<file path="src/rtl/switch_input_port.sv">
// Debounced, CPU-handshaked capture of the 16-bit board switches.
// One qualified press of btn_enter yields exactly one word on data_out.
module switch_input_port #(
  parameter int DEBOUNCE_CYCLES = 250000
) (
  input  logic        clk,
  input  logic        reset,
  input  logic [15:0] switch,
  input  logic        btn_enter,
  input  logic        req,
  input  logic        ack,
  output logic [31:0] data_out,
  output logic        data_valid,
  output logic [2:0]  estado
);

  localparam int CNT_W = $clog2(DEBOUNCE_CYCLES);
  localparam logic [CNT_W-1:0] CNT_LAST = CNT_W'(DEBOUNCE_CYCLES - 1);

  typedef enum logic [2:0] {
    IDLE     = 3'd0,
    ARMED    = 3'd1,
    DEBOUNCE = 3'd2,
    VALID    = 3'd3,
    RELEASE  = 3'd4
  } state_t;

  state_t           state_q;
  logic             btn_meta_q;
  logic             btn_s_q;
  logic [CNT_W-1:0] cnt_q;
  logic [15:0]      data_q;
  logic             valid_q;

  // The counter serves both the press qualification (DEBOUNCE) and the
  // release qualification (RELEASE); it is cleared on entry to each.
  always_ff @(posedge clk) begin
    if (reset) begin
      state_q    <= IDLE;
      btn_meta_q <= 1'b0;
      btn_s_q    <= 1'b0;
      cnt_q      <= '0;
      data_q     <= '0;
      valid_q    <= 1'b0;
    end else begin
      btn_meta_q <= btn_enter;
      btn_s_q    <= btn_meta_q;
      case (state_q)
        IDLE: begin
          valid_q <= 1'b0;
          if (req) state_q <= ARMED;
        end
        ARMED: begin
          if (!req) begin
            state_q <= IDLE;
          end else if (btn_s_q) begin
            state_q <= DEBOUNCE;
            cnt_q   <= '0;
          end
        end
        DEBOUNCE: begin
          if (!req) begin
            state_q <= IDLE;
          end else if (!btn_s_q) begin
            state_q <= ARMED;
          end else if (cnt_q == CNT_LAST) begin
            state_q <= VALID;
            data_q  <= switch;
            valid_q <= 1'b1;
          end else begin
            cnt_q <= cnt_q + 1'b1;
          end
        end
        VALID: begin
          // ack wins over a simultaneous req drop: the word was consumed.
          if (ack) begin
            state_q <= RELEASE;
            valid_q <= 1'b0;
            cnt_q   <= '0;
          end else if (!req) begin
            state_q <= IDLE;
            valid_q <= 1'b0;
          end
        end
        RELEASE: begin
          if (btn_s_q) begin
            cnt_q <= '0;
          end else if (cnt_q == CNT_LAST) begin
            state_q <= IDLE;
          end else begin
            cnt_q <= cnt_q + 1'b1;
          end
        end
        default: begin
          state_q <= IDLE;
          valid_q <= 1'b0;
        end
      endcase
    end
  end

  assign data_out   = {16'b0, data_q};
  assign data_valid = valid_q;
  assign estado     = state_q;

endmodule

</file>
<file path="config.mk">
export PLATFORM = ihp-sg13g2
export DESIGN_NAME = switch_input_port
export DESIGN_NICKNAME = d
export VERILOG_FILES = /design/src/rtl/switch_input_port.sv
export SDC_FILE = /design/constraint.sdc
export NUM_CORES = 1
export LEC_CHECK = 0
export CAP_MARGIN = 10
export CORE_ASPECT_RATIO = 1.75
export CORE_MARGIN = 20
export CORE_UTILIZATION = 35
export CTS_CLUSTER_DIAMETER = 150
export CTS_CLUSTER_SIZE = 8
export DETAILED_ROUTE_END_ITERATION = 6
export DONT_BUFFER_PORTS = 1
export GPL_TIMING_DRIVEN = 1
export HOLD_SLACK_MARGIN = 0.06
export PLACE_DENSITY = 0.47
export SLEW_MARGIN = 5
export SYNTH_ARGS = -nofsm -noshare
export SYNTH_HDL_FRONTEND = slang
export SYNTH_SLANG_ARGS = --single-unit
</file>
<file path="constraint.sdc">
create_clock -name clk -period 1.4 [get_ports clk]
set_clock_uncertainty 0.1 [all_clocks]
set_input_delay 0.28 -clock clk [delete_from_list [all_inputs] [get_ports clk]]
set_output_delay 0.28 -clock clk [all_outputs]
set_load 0.05 [all_outputs]
</file>
== Word level (Yosys, flattened, before mapping) ==
Index checks and enable logic that the tools add are counted.
Word-level totals
  flip-flop bits (word level): 40
  output and inout port bits: 36
  logic and storage cells: 57
Operators by class
  $add $sub $neg: 1
  equality and inequality tests: 17
  multiplexer cells: 25
  bitwise operators: 1
  reduce and logical (&&, ||, !) cells: 7
Operators by type and width (number)
  $mux 18: 7
  $pmux 18 s4: 1
  $mux 3: 10
  $add 18x1->18 const B: 1
  $eq 18x18->1 const B: 1
  $ne 2x2->1 const B: 9
  $pmux 3 s5: 1
  $reduce_and 6->1: 2
  $eq 3x2->1 const B: 2
  $ne 3x3->1 const B: 2
  $mux 1: 5
  $reduce_and 5->1: 1
  $ne 4x4->1 const B: 1
  $reduce_and 4->1: 1
  $reduce_bool 4->1: 1
  $eq 3x1->1 const B: 1
  $eq 3x3->1 const B: 1
  $logic_not 3->1: 1
  $pmux 1 s3: 1
  $reduce_or 2->1: 1
  $not 1->1: 1

== Depth between registers and ports, before layout ==
  word-level depth: 5
  mapped depth: 8
  mapped depth without buffers: 5

== Least setup slack after synthesis ==
OpenSTA, ideal clock, no wires.
  path kind: register -> register
  start: reg state_q[2], in the netlist estado[2]
  end: reg cnt_q[11]
  setup time: 117 ps
  arrival: 1185 ps
  required time: 1183 ps
  slack: -2 ps
  cell stages (with the launch flop): 9
  cells stage by stage: dfrbpq_1 > buf_8 > nor2b_2 > a22oi_1 > a21o_1 > buf_4 > buf_8 > or4_1 > nand2_1
On the way
  cells in the longest elaborated chain, start to end: 3
  elaborated cells between the ends (all ways): 12
RTL lines
  from (decl): RTL line 28  | state_t state_q;
  from (signal assigned): RTL line 39  | state_q <= IDLE;
  from (signal assigned): RTL line 51  | if (req) state_q <= ARMED;
  from (signal assigned): RTL line 55  | state_q <= IDLE;
  $eq 3x3->1, or another cell as far along: RTL line 48  | case (state_q)
  $reduce_bool 4->1 (no source line) / $ne 2x2->1 (equally long branches)
  $reduce_and 6->1 (no source line)
  to (signal assigned): RTL line 71  | cnt_q <= cnt_q + 1'b1;
  to (signal assigned): RTL line 91  | cnt_q <= cnt_q + 1'b1;
  to (decl): RTL line 31  | logic [CNT_W-1:0] cnt_q;
Parallel ways exist; a longest one is shown, timed or not.
A chain may end at the register's enable or synchronous reset.

== Final worst setup path ==
  start: reg state_q[1], in the netlist estado[1]
  end: reg cnt_q[16]
The elaborated chain is that of the path after synthesis.

==> metrics.csv <==
metric;value;unit
status;complete, no violations;
Die H;188;um
Post-layout nets;396;
Hold WC Path Type;input port to flip-flop;
largest net degree at the start of global routing;14;
Design Area, Final;0.00510;mm^2
vias in the first global route;2095;
setup TNS;0;ns
mux cell area share after synthesis;0;%
Mean Syn Cell Area;14.5;um^2
initial antenna violation count;0;
Compound-Gate Fraction of Synth Area;12.8;%
final period utilization;93.1;%
Simple-Gate Fraction of Synth Area;31.6;%
Root Buffer;buf_8;
Slowest-stage cell, CP;dfrbpq_1;
Mapped Area;0.00437;mm^2
Worst Max-Slew Pin Slew;0.290;ns
clk sinks;40;
Mapped Cells;301;
RSZ-0062 raised after global routing;no;
Netlist cell types;33;
core box area;0.0121;mm^2
DRC Markers;0;
initial core utilization;36.2;%
max-fanout violation count;0;
GRT overflow;0;
CTS Buf Count;9;
Placed Instances;355;
Pre-Repair DR Iteration Count;4;
Critical Path Source Type;flip-flop;
WL per Instance;24.0;um
Min Clock Period, post-route;1.30;ns
# IOs;57;
Hold Vio Cnt, Final;0;
flops & latches, synth;40;
worst vdd ir;5.12;mV
PnR worst setup slack;0.0971;ns
Tap Cells;0;
Routed WL;9130;um
relative slew slack;88.4;%
Worst EP arrival;1.26;ns
commonest non-fill, non-tap cell in the layout;nand2_1;
Inserted Diodes;0;
Final setup viols;0;
main combinational cell family by area after synthesis;simple AND/OR/NAND/NOR gates;
critical path's top delay family;simple AND/OR/NAND/NOR gates;
H-tree Lvls;3;
CP cell instances;nand3b_1, a21o_1, buf_1, nand2b_2, buf_8, or4_1, nand2_1;
Hold WS;0.105;ns
P_leak;449;nW
Total GRT Usage;5.61;%
clk buf depth;2;
WP data required;1.36;ns
placer congestion estimate;0.499;
Critical Path Max Stage Delay;0.24;ns
clk slew on worst S/H paths;0.03;ns
Pwr Density;496;mW/mm^2
Max Cap Viol;0;
crit-path max FO;7;
commonest non-fill, non-tap cells in the layout;nand2_1, tiehi, dfrbpq_1;
fin cells;380;
Area Overhead vs Synth;16.9;%
sequential element share of the synthesized area;44.9;%
Cell Area, Placed;0.00471;mm^2
CTS tree;done;
initial drt markers;85;
Antenna Nets Post-Route;0;
routed vias;2121;
CP Capture Type;flip-flop;
die width;124;um
crit path kind;flip-flop to flip-flop;
Via density;5.58;
I/O Buffers;0;
share of layout cells above drive strength 1;8.42;%
xor/xnor cell area share of the yosys netlist;0.332;%
setup slack at placement;0.0384;ns
max frequency;768;MHz
crit path buf inv count;2;
die area;0.0234;mm^2
first-pass GRT wire length;14400;um
Ys Warns;1;
latest clock arrival within the worst-skew pair;0.18;ns
DP HPWL;6970;um
fin. max-slew vios;0;
Core Rows;38;
[registers in the layout, indices dropped and copies added (netlist names)]
register,count
btn_meta_q,1
btn_s_q,1
cnt_q,18
data_q,16
data_valid,1
estado,3
[cell usage after synthesis]
library cell / count / area [um^2]
a22oi_1: 1 / 10.8
nor3_1: 16 / 145
nor2b_1: 7 / 63.5
nor2b_2: 1 / 12.7
buf_4: 4 / 58.1
a21o_1: 3 / 38.1
nor3_2: 1 / 16.3
buf_2: 4 / 36.3
and2_1: 6 / 54.4
nand2b_1: 8 / 72.6
or3_1: 3 / 38.1
a21oi_1: 33 / 299
and4_1: 3 / 43.5
buf_8: 4 / 94.3
nor2_1: 8 / 58.1
a221oi_1: 2 / 29.0
nand2_1: 54 / 392
nand2b_2: 1 / 14.5
nand3_1: 9 / 81.6
o21ai_1: 20 / 181
or2_1: 1 / 9.07
inv_1: 17 / 92.5
and3_2: 1 / 12.7
nand4_1: 9 / 98.0
tiehi: 1 / 7.26
or4_1: 9 / 131
tielo: 1 / 7.26
nand3b_1: 2 / 25.4
and3_1: 7 / 88.9
buf_1: 22 / 160
xnor2_1: 1 / 14.5
dfrbpq_1: 40 / 1960
nor4_1: 2 / 21.8
[worst reg2reg max path, stage delays in order (launching register included)]
cell and delay, ns:
dfrbpq_1 0.24, nand3b_1 0.11, a21o_1 0.12, buf_1 0.10, nand2b_2 0.14, buf_8 0.13
or4_1 0.20, nand2_1 0.04
[what timing repair did]
action                                  4_1_cts  5_1_grt
endpoints found under the hold margin        13        1
hold buffers                                  3        1
setup buffers                                 0        3
gates resized for setup                       0       10
endpoints found under the setup margin        0       23
[cell type report]
| class | count | area (um^2) |
|---|---|---|
| clock buffers | 16 | 263 |
| fillers | 782 | 6960 |
| inverters | 17 | 92.5 |
| multi-input cells | 208 | 1960 |
| flip-flops and latches | 40 | 1960 |
| tie cells | 56 | 406 |
| repair buffers | 43 | 415 |
[metrics by stage]
step	util [%]	power, mW
after floorplan	-	1.68
after global placement	39.0	1.69
after detailed placement	39.0	1.69
after CTS	41.6	2.56
after global routing	42.3	2.63
final	42.3	2.53
[power breakdown]
group          total (mW)  internal [mW]  switching, mW
registers            1.56           1.55        0.00426
logic               0.133         0.0323          0.100
clock network       0.842          0.528          0.314
total                2.53           2.11          0.418
[logic make-up (layout without fill, tap and decap cells)]
logic type,count (synthesis),in the layout
other,2,56
flip-flops,40,40
AO/OA/AOI/OAI,59,59
AND/OR/NAND/NOR,148,148
XOR/XNOR,1,1
buffers and inverters,51,76
[path summary, 6_finish.rpt]
path / from / endpoint / slack [ns] / depth (start not counted)
worst max-delay path: estado[1] / cnt_q[16] / 0.1 / 7
worst min-delay path: btn_enter / btn_meta_q / 0.11 / 1
worst max register to register: estado[1] / cnt_q[16] / 0.1 / 7
worst min register to register: btn_meta_q / btn_s_q / 0.16 / 1
[per-layer routing]
layer	share of wire, %	wire (um)	global-route usage (%)	up-vias
Metal5	0	0	0	-
Metal4	0.80	73	0	0
Metal3	37	3390	7.43	18
Metal2	62	5680	16.1	959
Metal1	-	-	-	1144
Note: power is estimated with default switching activity, not from simulation.
